This design was run with modified .lib files in place of the original ASAP7 PDK's. Gate delays, capacitances and power were changed (see the excerpt below), so these are not the results of the original ASAP7. The PDK's .lef, .gds and wire RC files are unchanged.

File: src/rtl/noc_traffic_monitor.sv
// Receive-side HNoC traffic monitor: counts NoC->PE deliveries and the cycles from first delivery to the target.
// Optional destination-address checking is enabled with the DEST_CHECK_EN macro.
module noc_traffic_monitor #(
  parameter int NUM_PE = 8,
  parameter int DATA_W = 32,
  parameter int ADDR_W = $clog2(NUM_PE),
  parameter int CNT_W  = 32,
  parameter int CYC_W  = 32
) (
  input  logic                               i_clk,
  input  logic                               i_reset_n,
  input  logic                               i_clear,
  input  logic                               i_enable,
  input  logic [CNT_W-1:0]                   i_expected_pkts,
  input  logic [NUM_PE*(DATA_W+ADDR_W)-1:0]  i_rx_data,
  input  logic [NUM_PE-1:0]                  i_rx_valid,
  input  logic [NUM_PE-1:0]                  i_rx_ready,
  output logic [CNT_W-1:0]                   o_total_pkts,
  output logic [CYC_W-1:0]                   o_cycles,
  output logic                               o_running,
  output logic                               o_done,
  output logic                               o_dest_err,
  output logic [ADDR_W-1:0]                  o_dest_err_ch
);

  localparam int LANE_W = DATA_W + ADDR_W;
  localparam int HS_W   = $clog2(NUM_PE + 1);

  localparam logic [1:0] ST_IDLE  = 2'd0;
  localparam logic [1:0] ST_ARMED = 2'd1;
  localparam logic [1:0] ST_RUN   = 2'd2;
  localparam logic [1:0] ST_DONE  = 2'd3;

  logic [1:0]       state_q, state_d;
  logic [CNT_W-1:0] total_q, total_d;
  logic [CYC_W-1:0] cycles_q, cycles_d;
  logic [CNT_W-1:0] target_q, target_d;

  logic [NUM_PE-1:0] hs;
  logic [HS_W-1:0]   hs_cnt;
  logic [CNT_W:0]    sum;
  logic [CNT_W-1:0]  total_sat;
  logic [CYC_W-1:0]  cyc_inc;

  // Payload bits are never inspected; reduce them so the whole bus is consumed.
  logic unused_rx_data;
  assign unused_rx_data = ^i_rx_data;

  always_comb begin
    hs     = i_rx_valid & i_rx_ready;
    hs_cnt = '0;
    for (int k = 0; k < NUM_PE; k++) begin
      hs_cnt = hs_cnt + HS_W'(hs[k]);
    end
    sum       = {1'b0, total_q} + (CNT_W+1)'(hs_cnt);
    total_sat = sum[CNT_W] ? {CNT_W{1'b1}} : sum[CNT_W-1:0];
    cyc_inc   = (&cycles_q) ? cycles_q : cycles_q + CYC_W'(1);
  end

  // A saturated total is all-ones, which is >= any target, so saturation ends the run too.
  always_comb begin
    state_d  = state_q;
    total_d  = total_q;
    cycles_d = cycles_q;
    target_d = target_q;
    if (i_clear) begin
      state_d  = ST_IDLE;
      total_d  = '0;
      cycles_d = '0;
    end else begin
      case (state_q)
        ST_IDLE: begin
          if (i_enable) begin
            target_d = i_expected_pkts;
            total_d  = '0;
            cycles_d = '0;
            state_d  = (i_expected_pkts == '0) ? ST_DONE : ST_ARMED;
          end
        end
        ST_ARMED: begin
          if (hs_cnt != '0) begin
            total_d  = total_sat;
            cycles_d = CYC_W'(1);
            state_d  = (total_sat >= target_q) ? ST_DONE : ST_RUN;
          end
        end
        ST_RUN: begin
          total_d  = total_sat;
          cycles_d = cyc_inc;
          if (total_sat >= target_q) state_d = ST_DONE;
        end
        default: ;
      endcase
    end
  end

  always_ff @(posedge i_clk or negedge i_reset_n) begin
    if (!i_reset_n) begin
      state_q  <= ST_IDLE;
      total_q  <= '0;
      cycles_q <= '0;
      target_q <= '0;
    end else begin
      state_q  <= state_d;
      total_q  <= total_d;
      cycles_q <= cycles_d;
      target_q <= target_d;
    end
  end

  assign o_total_pkts = total_q;
  assign o_cycles     = cycles_q;
  assign o_running    = (state_q == ST_ARMED) || (state_q == ST_RUN);
  assign o_done       = (state_q == ST_DONE);

`ifdef DEST_CHECK_EN
  logic [NUM_PE-1:0] mism;
  logic [ADDR_W-1:0] first_ch;
  logic              err_q, err_d;
  logic [ADDR_W-1:0] ch_q, ch_d;

  always_comb begin
    mism     = '0;
    first_ch = '0;
    for (int k = 0; k < NUM_PE; k++) begin
      mism[k] = hs[k] && (i_rx_data[k*LANE_W+DATA_W +: ADDR_W] != ADDR_W'(k));
    end
    for (int k = NUM_PE - 1; k >= 0; k--) begin
      if (mism[k]) first_ch = ADDR_W'(k);
    end
  end

  always_comb begin
    err_d = err_q;
    ch_d  = ch_q;
    if (i_clear) begin
      err_d = 1'b0;
      ch_d  = '0;
    end else if (o_running && (|mism) && !err_q) begin
      err_d = 1'b1;
      ch_d  = first_ch;
    end
  end

  always_ff @(posedge i_clk or negedge i_reset_n) begin
    if (!i_reset_n) begin
      err_q <= 1'b0;
      ch_q  <= '0;
    end else begin
      err_q <= err_d;
      ch_q  <= ch_d;
    end
  end

  assign o_dest_err    = err_q;
  assign o_dest_err_ch = ch_q;
`else
  assign o_dest_err    = 1'b0;
  assign o_dest_err_ch = '0;
`endif

endmodule

File: config.mk
export PLATFORM = asap7
export DESIGN_NAME = noc_traffic_monitor
export DESIGN_NICKNAME = d
export VERILOG_FILES = /design/src/rtl/noc_traffic_monitor.sv
export SDC_FILE = /design/constraint.sdc
export NUM_CORES = 1
export LEC_CHECK = 0
export ABC_AREA = 1
export ABC_CLOCK_PERIOD_IN_PS = 605
export BC_NLDM_LIB_FILES = /design/modified/asap7sc7p5t_AO_RVT_FF_nldm_211120.lib /design/modified/asap7sc7p5t_INVBUF_RVT_FF_nldm_220122.lib /design/modified/asap7sc7p5t_OA_RVT_FF_nldm_211120.lib /design/modified/asap7sc7p5t_SIMPLE_RVT_FF_nldm_211120.lib /design/modified/asap7sc7p5t_SEQ_RVT_FF_nldm_220123.lib
export BUFFER_PORTS_ARGS = -buffer_cell BUFx2_ASAP7_75t_R
export CORE_MARGIN = 1.2
export CORE_UTILIZATION = 50
export CORNER = BC
export CTS_BUF_LIST = BUFx4_ASAP7_75t_R BUFx8_ASAP7_75t_R
export CTS_CLUSTER_DIAMETER = 50
export DETAILED_ROUTE_END_ITERATION = 10
export PLACE_DENSITY = 0.84
export SLEW_MARGIN = 40
export SYNTH_ARGS = -nofsm -noshare
export SYNTH_HDL_FRONTEND = slang
export SYNTH_SLANG_ARGS = --single-unit
File: constraint.sdc
# times in ps, capacitances in fF
create_clock -name i_clk -period 605 [get_ports i_clk]
set_clock_uncertainty 15 [all_clocks]
set_input_delay 90.75 -clock i_clk [delete_from_list [all_inputs] [get_ports i_clk]]
set_output_delay 90.75 -clock i_clk [all_outputs]
set_load 1 [all_outputs]
File: asap7_excerpts/config.mk
# Some lines of asap7/config.mk
# The design's config.mk overrides what is set with ?=.
export DONT_USE_CELLS          = *x1p*_ASAP7* *xp*_ASAP7*
export DONT_USE_CELLS          += SDF* ICG*
export IO_PLACER_H             ?= M4
export IO_PLACER_V             ?= M5
export MIN_ROUTING_LAYER       ?= M2
export MIN_CLK_ROUTING_LAYER   ?= M4
export MAX_ROUTING_LAYER       ?= M7
File: asap7_excerpts/tech.lef
# Some lines of asap7/lef/asap7_tech_1x_201209.lef
LAYER M2
  TYPE ROUTING ;
  DIRECTION HORIZONTAL ;
  WIDTH 0.018 ;
  PITCH 0.045 0.036 ;
END M2
LAYER M3
  TYPE ROUTING ;
  DIRECTION VERTICAL ;
  PITCH 0.036 ;
  WIDTH 0.018 ;
END M3
LAYER M4
  TYPE ROUTING ;
  DIRECTION HORIZONTAL ;
  PITCH 0.048 ;
  WIDTH 0.024 ;
END M4
LAYER M5
  TYPE ROUTING ;
  DIRECTION VERTICAL ;
  PITCH 0.048 ;
  WIDTH 0.024 ;
END M5
LAYER M6
  TYPE ROUTING ;
  DIRECTION HORIZONTAL ;
  PITCH 0.064 ;
  WIDTH 0.032 ;
END M6
LAYER M7
  TYPE ROUTING ;
  DIRECTION VERTICAL ;
  PITCH 0.064 ;
  WIDTH 0.032 ;
  TYPE ROUTING ;
  DIRECTION VERTICAL ;
END M7
# Some lines of asap7/lef/asap7sc7p5t_28_R_1x_220121a.lef
SITE asap7sc7p5t
  CLASS CORE ;
  SIZE 0.054 BY 0.270 ;
END asap7sc7p5t
File: asap7_excerpts/setRC.tcl
# Some lines of asap7/setRC.tcl
# kohm/um and fF/um, for estimates until the routed wires are extracted.
set_layer_rc -layer M2 -resistance 4.62311E-02 -capacitance 1.84542E-01
set_layer_rc -layer M3 -resistance 3.63251E-02 -capacitance 1.53955E-01
set_layer_rc -layer M4 -resistance 2.03083E-02 -capacitance 1.89434E-01
set_layer_rc -layer M5 -resistance 1.93005E-02 -capacitance 1.71593E-01
set_layer_rc -layer M6 -resistance 1.18619E-02 -capacitance 1.76146E-01
set_layer_rc -layer M7 -resistance 1.25311E-02 -capacitance 1.47030E-01
set_wire_rc -signal -resistance 3.23151E-02 -capacitance 1.73323E-01
set_wire_rc -clock -resistance 5.13971E-02 -capacitance 1.44549E-01
File: asap7_excerpts/modified/cells.lib
/* modified .lib: these are not the original PDK's values */
/* Excerpt of the modified library that the flow read. It holds, for a selection of cell families,
   the type with the most total area after synthesis of run 1. It also covers part of the worst
   setup path after synthesis of run 1. Delay tables are given for some arcs of that path, cut to
   the rows and columns near its slews and loads. Of an arc's conditions, only those that set its
   delay on the path are kept. Further tables are examples, with their first few index points only.
   All files have the units and conditions of the first. Everything else is left out. */
/* /design/modified/asap7sc7p5t_AO_RVT_FF_nldm_211120.lib (modified) */
library (asap7sc7p5t_AO_RVT_FF_nldm_211120) {
  delay_model : table_lookup;
  capacitive_load_unit (1,ff);
  leakage_power_unit : "1pW";
  time_unit : "1ps";
  voltage_unit : "1V";
  nom_voltage : 0.77;
  lu_table_template (delay_template_7x7_x1) {
    variable_1 : input_net_transition;
    variable_2 : total_output_net_capacitance;
  }
  cell (AO32x1_ASAP7_75t_R) {
    area : 0.11664;
    leakage_power () {
      value : 55.1135;
    }
    pin (Y) {
      direction : output;
      function : "(A1 * A2 * A3) + (B1 * B2)";
      timing () {
        related_pin : "A1";
        timing_sense : positive_unate;
        timing_type : combinational;
        cell_rise (delay_template_7x7_x1) {
          index_1 ("5, 10, 20");
          index_2 ("0.72, 1.44");
          values ( \
            "19.4187, 22.5177", \
            "20.9867, 24.0788", \
            "24.139, 27.2259" \
          );
        }
      }
    }
    pin (A1) {
      direction : input;
      capacitance : 0.522577;
    }
    pin (A2) {
      direction : input;
      capacitance : 0.441553;
    }
    pin (A3) {
      direction : input;
      capacitance : 0.486401;
    }
    pin (B1) {
      direction : input;
      capacitance : 0.456754;
    }
    pin (B2) {
      direction : input;
      capacitance : 0.416504;
    }
  }
}
/* /design/modified/asap7sc7p5t_INVBUF_RVT_FF_nldm_220122.lib (modified) */
library (asap7sc7p5t_INVBUF_RVT_FF_nldm_211120) {
  lu_table_template (delay_template_7x7_x1) {
    variable_1 : input_net_transition;
    variable_2 : total_output_net_capacitance;
  }
  cell (BUFx12f_ASAP7_75t_R) {
    area : 0.26244;
    pin (Y) {
      direction : output;
      function : "A";
      timing () {
        related_pin : "A";
        timing_sense : positive_unate;
        timing_type : combinational;
        cell_fall (delay_template_7x7_x1) {
          index_1 ("5, 10, 20");
          index_2 ("11.52, 23.04");
          values ( \
            "9.23927, 11.1629", \
            "10.298, 12.2362", \
            "12.2934, 14.2431" \
          );
        }
      }
    }
    pin (A) {
      direction : input;
      capacitance : 2.93998;
    }
  }
  cell (BUFx2_ASAP7_75t_R) {
    area : 0.0729;
    leakage_power () {
      value : 57.4059;
    }
    pin (Y) {
      direction : output;
      function : "A";
    }
    pin (A) {
      direction : input;
      capacitance : 0.652057;
    }
  }
  cell (INVx1_ASAP7_75t_R) {
    area : 0.04374;
    leakage_power () {
      value : 30.0069;
    }
    pin (Y) {
      direction : output;
      function : "!A";
    }
    pin (A) {
      direction : input;
      capacitance : 0.875156;
    }
  }
  cell (INVx2_ASAP7_75t_R) {
    area : 0.05832;
    pin (Y) {
      direction : output;
      function : "!A";
      timing () {
        related_pin : "A";
        timing_sense : negative_unate;
        timing_type : combinational;
        cell_fall (delay_template_7x7_x1) {
          index_1 ("20, 40, 80, 160");
          index_2 ("2.88, 5.76");
          values ( \
            "6.7935, 9.76419", \
            "8.71318, 12.6797", \
            "11.0049, 16.2768", \
            "13.6499, 20.7054" \
          );
        }
      }
    }
    pin (A) {
      direction : input;
      capacitance : 1.69018;
    }
  }
}
/* /design/modified/asap7sc7p5t_OA_RVT_FF_nldm_211120.lib (modified) */
library (asap7sc7p5t_OA_RVT_FF_nldm_211120) {
  lu_table_template (delay_template_7x7_x1) {
    variable_1 : input_net_transition;
    variable_2 : total_output_net_capacitance;
  }
  power_lut_template (power_template_7x7_x1) {
    variable_1 : input_transition_time;
    variable_2 : total_output_net_capacitance;
  }
  cell (OAI21x1_ASAP7_75t_R) {
    area : 0.11664;
    leakage_power () {
      value : 57.692;
    }
    pin (Y) {
      direction : output;
      function : "(!A1 * !A2) + (!B)";
      timing () {
        related_pin : "B";
        timing_sense : negative_unate;
        timing_type : combinational;
        when : "(!A1 * A2)";
        cell_fall (delay_template_7x7_x1) {
          index_1 ("10, 20, 40");
          index_2 ("1.44, 2.88");
          values ( \
            "6.93177, 9.1003", \
            "8.68679, 11.2727", \
            "10.9567, 14.3243" \
          );
        }
      }
      internal_power () {
        related_pin : "B";
        when : "(!A1 * A2)";
        rise_power (power_template_7x7_x1) {
          index_1 ("5, 10");
          index_2 ("0.72, 1.44");
          values ( \
            "0.403498, 0.4113", \
            "0.39415, 0.398858" \
          );
        }
      }
    }
    pin (A1) {
      direction : input;
      capacitance : 1.66054;
    }
    pin (A2) {
      direction : input;
      capacitance : 1.44575;
    }
    pin (B) {
      direction : input;
      capacitance : 1.84771;
    }
  }
}
/* /design/modified/asap7sc7p5t_SIMPLE_RVT_FF_nldm_211120.lib (modified) */
library (asap7sc7p5t_SIMPLE_RVT_FF_nldm_250407) {
  lu_table_template (delay_template_7x7) {
    variable_1 : input_net_transition;
    variable_2 : total_output_net_capacitance;
  }
  power_lut_template (power_template_7x7) {
    variable_1 : input_transition_time;
    variable_2 : total_output_net_capacitance;
  }
  cell (AND2x2_ASAP7_75t_R) {
    area : 0.08748;
    cell_leakage_power : 85.9061;
    leakage_power () {
      value : 85.9061;
    }
    pin (Y) {
      direction : output;
      function : "(A * B)";
      timing () {
        related_pin : "A";
        timing_sense : positive_unate;
        timing_type : combinational;
        cell_rise (delay_template_7x7) {
          index_1 ("5, 10, 20");
          index_2 ("1.44, 2.88, 5.76");
          values ( \
            "12.6074, 14.7662, 18.4901", \
            "13.4489, 15.6056, 19.3246", \
            "14.9508, 17.1189, 20.8489" \
          );
        }
      }
    }
    pin (A) {
      direction : input;
      capacitance : 0.718219;
    }
    pin (B) {
      direction : input;
      capacitance : 0.732804;
    }
  }
  cell (FAx1_ASAP7_75t_R) {
    area : 0.20412;
    cell_leakage_power : 90.1666;
    leakage_power () {
      value : 90.1666;
    }
    pin (CON) {
      direction : output;
      function : "(!A * !B) + (!A * !CI) + (!B * !CI)";
      timing () {
        related_pin : "B";
        timing_sense : negative_unate;
        timing_type : combinational;
        when : "(!A * CI)";
        cell_rise (delay_template_7x7) {
          index_1 ("5, 10, 20");
          index_2 ("1.44, 2.88");
          values ( \
            "15.4309, 21.5637", \
            "16.57, 22.7494", \
            "18.9885, 25.2124" \
          );
        }
      }
    }
    pin (SN) {
      direction : output;
      function : "(A * B * !CI) + (A * !B * CI) + (!A * B * CI) + (!A * !B * !CI)";
    }
    pin (A) {
      direction : input;
      capacitance : 2.06371;
    }
    pin (B) {
      direction : input;
      capacitance : 2.2644;
    }
    pin (CI) {
      direction : input;
      capacitance : 1.6678;
    }
  }
  cell (NAND2x1_ASAP7_75t_R) {
    area : 0.08748;
    cell_leakage_power : 91.2785;
    leakage_power () {
      value : 91.2785;
    }
    pin (Y) {
      direction : output;
      function : "(!A) + (!B)";
      internal_power () {
        related_pin : "B";
        rise_power (power_template_7x7) {
          index_1 ("5, 10");
          index_2 ("0.72, 1.44, 2.88");
          values ( \
            "0.292661, 0.319973, 0.344963", \
            "0.266924, 0.29062, 0.318182" \
          );
        }
      }
    }
    pin (A) {
      direction : input;
      capacitance : 1.45662;
    }
    pin (B) {
      direction : input;
      capacitance : 1.45874;
    }
  }
  cell (NAND2x2_ASAP7_75t_R) {
    area : 0.1458;
    pin (Y) {
      direction : output;
      function : "(!A) + (!B)";
      timing () {
        related_pin : "A";
        timing_sense : negative_unate;
        timing_type : combinational;
        cell_fall (delay_template_7x7) {
          index_1 ("10, 20, 40");
          index_2 ("1.44, 2.88, 5.76");
          values ( \
            "4.85402, 6.11791, 8.37015", \
            "5.66627, 7.12553, 9.69037", \
            "6.63354, 8.49352, 11.5751" \
          );
        }
      }
    }
    pin (A) {
      direction : input;
      capacitance : 2.83377;
    }
    pin (B) {
      direction : input;
      capacitance : 2.99938;
    }
  }
  cell (NOR2x1_ASAP7_75t_R) {
    area : 0.08748;
    cell_leakage_power : 39.9094;
    leakage_power () {
      value : 39.9094;
    }
    pin (Y) {
      direction : output;
      function : "(!A * !B)";
      timing () {
        related_pin : "B";
        timing_sense : negative_unate;
        timing_type : combinational;
        cell_fall (delay_template_7x7) {
          index_1 ("10, 20");
          index_2 ("0.72, 1.44");
          values ( \
            "6.95187, 8.89087", \
            "8.63408, 11.198" \
          );
        }
      }
    }
    pin (A) {
      direction : input;
      capacitance : 1.04586;
    }
    pin (B) {
      direction : input;
      capacitance : 1.06002;
    }
  }
  cell (OR4x1_ASAP7_75t_R) {
    area : 0.10206;
    cell_leakage_power : 51.2176;
    leakage_power () {
      value : 51.2176;
    }
    pin (Y) {
      direction : output;
      function : "(A) + (B) + (C) + (D)";
    }
    pin (A) {
      direction : input;
      capacitance : 0.696346;
    }
    pin (B) {
      direction : input;
      capacitance : 0.650464;
    }
    pin (C) {
      direction : input;
      capacitance : 0.649074;
    }
    pin (D) {
      direction : input;
      capacitance : 0.66827;
    }
  }
  cell (OR4x2_ASAP7_75t_R) {
    area : 0.11664;
    pin (Y) {
      direction : output;
      function : "(A) + (B) + (C) + (D)";
      timing () {
        related_pin : "D";
        timing_sense : positive_unate;
        timing_type : combinational;
        cell_fall (delay_template_7x7) {
          index_1 ("10, 20");
          index_2 ("2.88, 5.76");
          values ( \
            "23.198, 26.6041", \
            "24.1502, 27.5587" \
          );
        }
      }
    }
    pin (A) {
      direction : input;
      capacitance : 0.69637;
    }
    pin (B) {
      direction : input;
      capacitance : 0.650808;
    }
    pin (C) {
      direction : input;
      capacitance : 0.648384;
    }
    pin (D) {
      direction : input;
      capacitance : 0.667498;
    }
  }
  cell (TIEHIx1_ASAP7_75t_R) {
    area : 0.04374;
    cell_leakage_power : 1.107;
    leakage_power () {
      value : 1.107;
    }
    pin (H) {
      direction : output;
      function : "1";
    }
  }
  cell (XOR2x2_ASAP7_75t_R) {
    area : 0.16038;
    cell_leakage_power : 186.11;
    leakage_power () {
      value : 186.11;
    }
    pin (Y) {
      direction : output;
      function : "(A * !B) + (!A * B)";
      timing () {
        related_pin : "A";
        timing_sense : non_unate;
        timing_type : combinational;
        cell_rise (delay_template_7x7) {
          index_1 ("5, 10, 20");
          index_2 ("1.44, 2.88, 5.76");
          values ( \
            "18.0726, 20.0952, 23.5384", \
            "19.2206, 21.2465, 24.6889", \
            "21.2171, 23.2447, 26.6893" \
          );
        }
      }
    }
    pin (A) {
      direction : input;
      capacitance : 1.07549;
    }
    pin (B) {
      direction : input;
      capacitance : 1.16828;
    }
  }
}
/* /design/modified/asap7sc7p5t_SEQ_RVT_FF_nldm_220123.lib (modified) */
library (asap7sc7p5t_SEQ_RVT_FF_nldm_220123) {
  lu_table_template (delay_template_7x7) {
    variable_1 : input_net_transition;
    variable_2 : total_output_net_capacitance;
  }
  power_lut_template (passive_power_template_7x1) {
    variable_1 : input_transition_time;
  }
  cell (DFFASRHQNx1_ASAP7_75t_R) {
    area : 0.37908;
    leakage_power () {
      value : 192.578;
    }
    pin (QN) {
      direction : output;
      function : "IQN";
      timing () {
        related_pin : "CLK";
        timing_sense : non_unate;
        timing_type : rising_edge;
        cell_rise (delay_template_7x7) {
          index_1 ("5, 10");
          index_2 ("0.72, 1.44");
          values ( \
            "36.9439, 40.4758", \
            "38.459, 42.001" \
          );
        }
      }
    }
    pin (CLK) {
      direction : input;
      capacitance : 0.573593;
      internal_power () {
        when : "(!D * !RESETN * !SETN * !QN)";
        rise_power (passive_power_template_7x1) {
          index_1 ("5, 10, 20");
          values ( \
            "0.404745, 0.398889, 0.393216" \
          );
        }
      }
    }
    pin (D) {
      direction : input;
      capacitance : 0.710709;
    }
    pin (RESETN) {
      direction : input;
      capacitance : 0.915316;
    }
    pin (SETN) {
      direction : input;
      capacitance : 1.32748;
    }
    ff (IQN,IQNN) {
      clear : "!SETN";
      clocked_on : "CLK";
      next_state : "!D";
      preset : "!RESETN";
    }
  }
}
(results with the modified .lib)
# [The excerpt's cells in the synthesized netlist of run 1]
[synth_cell_usage] cell="DFFASRHQNx1" count=98 total_area_um2=37.150
[synth_cell_usage] cell="NAND2x1" count=109 total_area_um2=9.535
[synth_cell_usage] cell="OAI21x1" count=77 total_area_um2=8.981
[synth_cell_usage] cell="INVx1" count=152 total_area_um2=6.648
[synth_cell_usage] cell="XOR2x2" count=36 total_area_um2=5.774
[synth_cell_usage] cell="OR4x1" count=42 total_area_um2=4.287
[synth_cell_usage] cell="NOR2x1" count=44 total_area_um2=3.849
[synth_cell_usage] cell="AO32x1" count=31 total_area_um2=3.616
[synth_cell_usage] cell="AND2x2" count=24 total_area_um2=2.100
[synth_cell_usage] cell="NAND2x2" count=13 total_area_um2=1.895
[synth_cell_usage] cell="BUFx2" count=24 total_area_um2=1.750
[synth_cell_usage] cell="FAx1" count=6 total_area_um2=1.225
[synth_cell_usage] cell="BUFx12f" count=3 total_area_um2=0.787
[synth_cell_usage] cell="INVx2" count=13 total_area_um2=0.758
[synth_cell_usage] cell="OR4x2" count=3 total_area_um2=0.350
[synth_cell_usage] cell="TIEHIx1" count=1 total_area_um2=0.044
[synth_cell_usage] cell="types not in the excerpt (31)" count=187 total_area_um2=21.666
[synth_cell_usage] cell="total" count=863 total_area_um2=110.414

# [Worst setup path after synthesis of run 1, arc by arc]
# Ideal clock, no wire load.
[synth_path_start] kind="input port to flip-flop" port_arrival_ps=90.8
[synth_path_arcs] cell="NAND2x1" arc="A -> Y" edges="fall -> rise" input_transition_ps=0.0 load_fF=0.88 cell_delay_ps=4.9 t_out_ps=95.7
[synth_path_arcs] cell="INVx1" arc="A -> Y" edges="rise -> fall" input_transition_ps=7.1 load_fF=2.26 cell_delay_ps=6.2 t_out_ps=101.9
[synth_path_arcs] cell="FAx1" arc="B -> CON" edges="fall -> rise" input_transition_ps=8.9 load_fF=2.37 cell_delay_ps=20.3 t_out_ps=122.2
[synth_path_arcs] cell="FAx1" arc="CON -> SN" edges="rise -> fall" input_transition_ps=34.5 load_fF=0.88 cell_delay_ps=11.4 t_out_ps=133.5
[synth_path_arcs] cell="INVx1" arc="A -> Y" edges="fall -> rise" input_transition_ps=17.7 load_fF=2.26 cell_delay_ps=9.2 t_out_ps=142.8
[synth_path_arcs] cell="FAx1" arc="B -> CON" edges="rise -> fall" input_transition_ps=12.1 load_fF=2.43 cell_delay_ps=17.5 t_out_ps=160.2
[synth_path_arcs] cell="FAx1" arc="CON -> SN" edges="fall -> rise" input_transition_ps=26.6 load_fF=0.88 cell_delay_ps=12.2 t_out_ps=172.4
[synth_path_arcs] cell="INVx1" arc="A -> Y" edges="rise -> fall" input_transition_ps=22.8 load_fF=1.67 cell_delay_ps=7.8 t_out_ps=180.2
[synth_path_arcs] cell="FAx1" arc="CI -> SN" edges="fall -> rise" input_transition_ps=9.4 load_fF=2.86 cell_delay_ps=43.1 t_out_ps=223.3
[synth_path_arcs] cell="INVx2" arc="A -> Y" edges="rise -> fall" input_transition_ps=49.7 load_fF=3.90 cell_delay_ps=10.8 t_out_ps=234.1
[synth_path_arcs] cell="NAND3x2" arc="A -> Y" edges="fall -> rise" input_transition_ps=13.6 load_fF=6.19 cell_delay_ps=12.8 t_out_ps=246.9
[synth_path_arcs] cell="FAx1" arc="A -> SN" edges="rise -> fall" input_transition_ps=21.6 load_fF=3.14 cell_delay_ps=50.3 t_out_ps=297.2
[synth_path_arcs] cell="(+8 left out)"
[synth_path_arcs] cell="BUFx6f" arc="A -> Y" edges="fall -> fall" input_transition_ps=16.2 load_fF=10.24 cell_delay_ps=12.6 t_out_ps=433.3
[synth_path_arcs] cell="BUFx12f" arc="A -> Y" edges="fall -> fall" input_transition_ps=8.1 load_fF=15.54 cell_delay_ps=10.6 t_out_ps=443.9
[synth_path_arcs] cell="OAI21x1" arc="A1 -> Y" edges="fall -> rise" input_transition_ps=7.5 load_fF=1.85 cell_delay_ps=8.4 t_out_ps=452.3
[synth_path_arcs] cell="OAI21x1" arc="B -> Y" edges="rise -> fall" input_transition_ps=12.4 load_fF=2.13 cell_delay_ps=8.4 t_out_ps=460.7
[synth_path_arcs] cell="OR4x2" arc="D -> Y" edges="fall -> fall" input_transition_ps=11.1 load_fF=3.30 cell_delay_ps=23.8 t_out_ps=484.5
[synth_path_arcs] cell="OR2x2" arc="A -> Y" edges="fall -> fall" input_transition_ps=11.1 load_fF=2.02 cell_delay_ps=12.4 t_out_ps=496.9
[synth_path_arcs] cell="NOR2x2" arc="A -> Y" edges="fall -> rise" input_transition_ps=6.1 load_fF=2.83 cell_delay_ps=8.8 t_out_ps=505.7
[synth_path_arcs] cell="NAND2x2" arc="A -> Y" edges="rise -> fall" input_transition_ps=12.2 load_fF=2.75 cell_delay_ps=6.2 t_out_ps=511.9
[synth_path_arcs] cell="NAND2x2" arc="A -> Y" edges="fall -> rise" input_transition_ps=9.0 load_fF=5.39 cell_delay_ps=10.9 t_out_ps=522.8
[synth_path_arcs] cell="NOR2x1" arc="B -> Y" edges="rise -> fall" input_transition_ps=16.2 load_fF=0.61 cell_delay_ps=7.6 t_out_ps=530.4
[synth_path_arcs] cell="OR2x2" arc="A -> Y" edges="fall -> fall" input_transition_ps=9.0 load_fF=3.00 cell_delay_ps=13.1 t_out_ps=543.5
[synth_path_arcs] cell="NAND2x2" arc="B -> Y" edges="fall -> rise" input_transition_ps=7.7 load_fF=0.71 cell_delay_ps=4.6 t_out_ps=548.1
[synth_path_end] arrival_time_ps=548.1 required_time_ps=575.3 slack_ps=27.2

(results with the modified .lib)
==> run metrics, run 1 <==
routed wire length 2454 µm; #FFs+latches synth 98; Residual DRC 0; die area 297.9 µm²; sequential area share after synthesis 33.65%; remaining antenna violation count 0; Design Area, Final 126.0 µm²; highest cell delay on the worst timing path 46 ps; WL M3 1228 µm; global route overflow 0; vias post-DR 8301; first-pass GRT wire length 3864 µm; Setup TNS 0 ps; clock share of power 16.0%; row count 54; Mean Syn Cell Area 0.1279 µm²; Reg power frac 36.0%; Final setup viols 0; Post-Syn Area 110.4 µm²; commonest non-fill, non-tap cells in the layout 152 x INVx1, 117 x BUFx2, 109 x NAND2x1; htree depth 3; clock net sink count 98; Top-Level Pins 402; maximum vdd ir drop 2.971 mV; die height 17.26 µm; core footprint 215.7 µm²; input/output buffers 117; Distinct cells, synth 47; CTS tree built; RSZ-0062 raised after global routing no; TritonCTS Buffers 9; Worst Slack Setup Final 28.99 ps; worst skew pair latency 34 ps; ANT cells 0; Post-Syn Instances 863; maximum net fanout on the critical path 14; hold buffer count at cts 0; power per cell area 7868 nW/µm²; routed length per placed instance 2.071 µm; Initial DRC Count 211; DR pass1 iterations 4; Max Freq 1736 MHz; startpoint types input pin; CP max stage cell FAx1; CP required 609 ps; status complete, no violations; Most Frequent Cell on Critical Path FAx1; Initial Utilization 51.18%; max cap viols 0; M4 Routed Length 306 µm; actual slew at the worst max-slew pin 146.5 ps; Sw Share 42.68%; Hold Fails Final Rpt 0; postcts setup bufs 0; clk slew on worst S/H paths 16 ps; area grow syn2layout 14.09%; Yosys warnings 1; Logic pwr share 48.0%; Pins Over Slew Limit 0; leak pwr 62.37 nW; Vias/cell 7.005; share of layout cells above drive strength 1 28.69%; GPL Wtd Cong 0.5800; commonest non-fill, non-tap cell in the layout INVx1; Slew headroom 54.23%; vias in the first global route 7651; HP Class reg2reg; Internal 568.1 µW; Setup WS pre-CTS -0.6672 ps; Design Power 991.2 µW; M2 wire length 834 µm; post-cts resize count 0; die width 17.26 µm; nets 1411; final worst path period need 576.0 ps; Root Buffer BUFx4; crit path kind in2reg; Critical Path End Type register; switching power 423.0 µW; maximum buffer depth of the clock tree 2; largest net degree at the start of global routing 56; Critical Path AT 580 ps; final clock period utilization by the worst path 95.21%; Post-Place Cell Area 124.5 µm²; DP HPWL 1983 µm; gr usage total 9.957%; Worst Hold Slack 26.48 ps
-- per-stage QoR --
stage | util (%) | cells
floorplan | - | 963
global route | 58.39 | 1185
detailed placement | 57.73 | 1170
finish | 58.39 | 1185
global placement | 57.73 | 1170
CTS | 58.39 | 1185
-- per-layer routing --
layer	track usage, %	vias to the layer above	part of all wire [%]
M4	2.751	78	12
M1	-	3124	-
M6	0	0	0
M5	2.810	0	3.5
M7	0	-	0
M3	20.56	590	50
M2	22.44	4509	34
-- Yosys cell counts, drive strengths merged --
library cell    n  share of area, %
AND2           26               2.2
AND3           26               2.4
AND4            6              0.57
AND5            1              0.11
AO21           31               2.5
AO22            5              0.59
AO32           31               3.3
AOI21           7              0.74
AOI22           1              0.13
BUF            32               2.9
DFFASRHQN      98                34
FA              6               1.1
INV           166               6.8
MAJ             3              0.36
NAND2         122                10
NAND3          10               1.9
NOR2           54               4.8
NOR3            7               1.0
OA21           20               1.8
OA211           3              0.32
OA22            1              0.13
OAI21          77               8.1
OAI22           5              0.66
OR2            20               1.7
OR3            10              0.92
OR4            45               4.2
OR5             6              0.63
TIEHI           1             0.040
TIELO           1             0.040
XNOR2           2              0.29
XOR2           40               5.9
-- power by group through the flow --
| stage | clock network, mW | registers [mW] | logic, mW |
|---|---|---|---|
| finish | 0.159 | 0.357 | 0.476 |
| global route | 0.167 | 0.361 | 0.494 |
| CTS | 0.159 | 0.357 | 0.474 |
| detailed placement | 0 | 0.363 | 0.473 |
| global placement | 0 | 0.361 | 0.469 |
| floorplan | 0 | 0.355 | 0.427 |
-- final cells by class --
type	count	area (µm²)
clock buffer	12	1.225
clock inverter	3	0.2041
fill	1113	89.75
inverter	166	7.480
multi-input combinational	565	62.55
sequential	98	37.15
tap	108	3.149
tie	102	4.461
timing repair buffer	131	9.754
-- state kept, by name, summed over array words and instances, names as in the netlist --
signal / flops
o_cycles: 32
o_total_pkts: 32
state_q: 2
target_q: 32
-- logic make-up after synthesis --
logic type | share of synthesized area (%)
simple gates | 30.74
buf+inv | 9.626
compound gates | 18.29
flops | 33.65
xor+xnor | 6.153
fa+ha+maj | 1.466
other cells | 0.07923
-- critical path, delay by kind of cell --
family | cells | cell delay, ps
simple gates | 15 | 190
fa+ha+maj | 5 | 166
buf+inv | 7 | 68
compound gates | 2 | 28
xor+xnor | 1 | 23
-- final timing paths --
path | from | endpoint | slack, ps | cells past startpoint
min | o_cycles[31] | o_cycles[31] | 26 | 1
max | i_rx_valid[1] | state_q[0] | 29 | 30
min reg2reg | o_cycles[31] | o_cycles[31] | 26 | 1
max in group asynchronous | i_reset_n | target_q[21] | 433 | 2
max reg2reg | o_total_pkts[0] | state_q[0] | 230 | 20
min in group asynchronous | i_reset_n | o_total_pkts[11] | 61 | 1
No activity file was read; power rests on OpenSTA's default activity.
==> run 2, diff against run 1 <==
--- a/config.mk
+++ b/config.mk
@@ -9,7 +9,7 @@
 export ABC_CLOCK_PERIOD_IN_PS = 605
 export BC_NLDM_LIB_FILES = /design/modified/asap7sc7p5t_AO_RVT_FF_nldm_211120.lib /design/modified/asap7sc7p5t_INVBUF_RVT_FF_nldm_220122.lib /design/modified/asap7sc7p5t_OA_RVT_FF_nldm_211120.lib /design/modified/asap7sc7p5t_SIMPLE_RVT_FF_nldm_211120.lib /design/modified/asap7sc7p5t_SEQ_RVT_FF_nldm_220123.lib
 export BUFFER_PORTS_ARGS = -buffer_cell BUFx2_ASAP7_75t_R
-export CORE_MARGIN = 1.2
+export CORE_MARGIN = 1
 export CORE_UTILIZATION = 50
 export CORNER = BC
 export CTS_BUF_LIST = BUFx4_ASAP7_75t_R BUFx8_ASAP7_75t_R
(results with the modified .lib)
==> run metrics, run 2 (synthesis results as in run 1) <==
vias post-DR 8555 (+3.1%); row count 54 (unchanged); Critical Path Start i_rx_valid[0]; core footprint 215.7 µm² (unchanged); worst skew pair latency 35 ps (+2 ps); die area 284.3 µm² (-4.6%); DR pass1 iterations 4 (unchanged); Root Buffer BUFx4; share of layout cells above drive strength 1 28.82% (+0.13 points); Worst Slack Setup Final 36.55 ps (+7.560 ps); reg2reg start o_total_pkts[0]; maximum buffer depth of the clock tree 2 (unchanged); routed length per placed instance 2.088 µm (+0.85%); remaining antenna violation count 0 (unchanged); Hold Fails Final Rpt 0 (unchanged); DP HPWL 1986 µm (+0.16%); Top-Level Pins 402 (unchanged); GPL Wtd Cong 0.6028 (+3.9%); clock net sink count 98 (unchanged); CP required 611 ps (+2 ps); Worst Hold Slack 27.65 ps (+1.165 ps); htree depth 3 (unchanged); Register-to-Register Path Depth 20 (unchanged); postcts setup bufs 0 (unchanged); Critical Path AT 574 ps (-6 ps); largest net degree at the start of global routing 56 (unchanged); startpoint types input pin; power per cell area 7958 nW/µm² (+1.1%); Slew headroom 41.22% (-13 points); RSZ-0062 raised after global routing no; actual slew at the worst max-slew pin 188.1 ps (+41.63 ps); nets 1412 (+0.071%); Final setup viols 0 (unchanged); Layout fillers 1159 (+4.1%); Vias/cell 7.207 (+2.9%); maximum net fanout on the critical path 14 (unchanged); CP max stage cell FAx1; Setup WS pre-CTS 4.850 ps (+5.517 ps); area grow syn2layout 14.33%; first-pass GRT wire length 3904 µm (+1.0%); Initial DRC Count 283 (+34%); Residual DRC 0 (unchanged); status complete, no violations; global route overflow 0 (unchanged); routed wire length 2479 µm (+1.0%); hold buffer count at cts 0 (unchanged); commonest non-fill, non-tap cell in the layout INVx1; crit path kind in2reg; Pins Over Slew Limit 0 (unchanged); CTS tree built; post-cts resize count 0 (unchanged); TritonCTS Buffers 9 (unchanged); RR Endpoint state_q[0]; input/output buffers 117 (unchanged); vias in the first global route 7917 (+3.5%); clk slew on worst S/H paths 15 ps (about the same); highest cell delay on the worst timing path 44 ps (-2 ps); Worst R2R Setup Slack 240 ps (+11 ps); commonest non-fill, non-tap cells in the layout 152 x INVx1, 117 x BUFx2, 109 x NAND2x1; maximum vdd ir drop 2.801 mV (-5.7%); Setup TNS 0 ps (unchanged); leak pwr 62.62 nW (+0.39%); Design Power 1.005 mW (+1.4%); final worst path period need 568.4 ps (-7.560 ps); ANT cells 0 (unchanged); Max Freq 1759 MHz (+1.3%); HP Class reg2reg; die width 16.86 µm (-2.3%); Critical Path End Type register; Most Frequent Cell on Critical Path FAx1; final clock period utilization by the worst path 93.96% (-1.2 points); gr usage total 10.72% (+0.77 points); Initial Utilization 51.18% (unchanged); critical path capture point state_q[0]; die height 16.86 µm (-2.3%); max cap viols 0 (unchanged)
-- run 2: cell count changes in the layout (fill, tap and decap cells not counted) --
cell and delta:
BUFx3 +1, INVx2 -1, BUFx4 -2, INVx4 +3, BUFx8 +1
-- run 2: stage by stage --
| stage | instances | instance area, µm² | util (%) |
|---|---|---|---|
| finish | 1187 | 126.2 | 58.52 |
| global route | 1187 | 126.2 | 58.52 |
| CTS | 1187 | 126.2 | 58.52 |
| detailed placement | 1171 | 124.6 | 57.77 |
| global placement | 1171 | 124.6 | 57.77 |
| floorplan | 963 | 114.8 | - |
-- run 2: cell type report --
cell class	count	area [µm²]	area share, %
clock buffers	11	1.196	0.9471
clock inverters	5	0.4082	0.3234
inverters	166	7.480	5.925
multi-input cells	565	62.55	49.55
flip-flops and latches	98	37.15	29.43
well taps	108	3.149	2.495
tie cells	102	4.461	3.534
repair buffers	132	9.842	7.796
-- run 2: worst min path at each step --
stage / from / endpoint / slack, ps / cells after the start
2_1_floorplan: o_cycles[31] / o_cycles[31] / 25 / 1
3_3_place_gp: o_cycles[31] / o_cycles[31] / 26 / 1
3_5_place_dp: o_cycles[9] / o_cycles[9] / 27 / 1
4_1_cts: o_cycles[31] / o_cycles[31] / 27 / 1
5_1_grt: o_cycles[31] / o_cycles[31] / 30 / 1
6_report: o_cycles[9] / o_cycles[9] / 28 / 1
-- run 2: power by group --
group          internal, mW  switching [mW]
clock                0.0715          0.0986
combinational         0.209           0.270
sequential            0.291          0.0646
-- run 2: critical path: cells and delay by family --
family | cells | cell delay, ps
and+or+nand+nor | 15 | 193
adders and majority gates | 5 | 154
buffers and inverters | 7 | 67
AOI/OAI and AO/OA | 2 | 31
xor gates and xnor gates | 1 | 23
-- run 2: metal layers --
layer  GRT usage [%]  up-vias  wire length (µm)
M7                 0        -                 0
M6                 0        0                 0
M5             2.310        0                74
M4             3.699       89               333
M3             22.59      673              1252
M2             23.52     4668               819
M1                 -     3125                 -
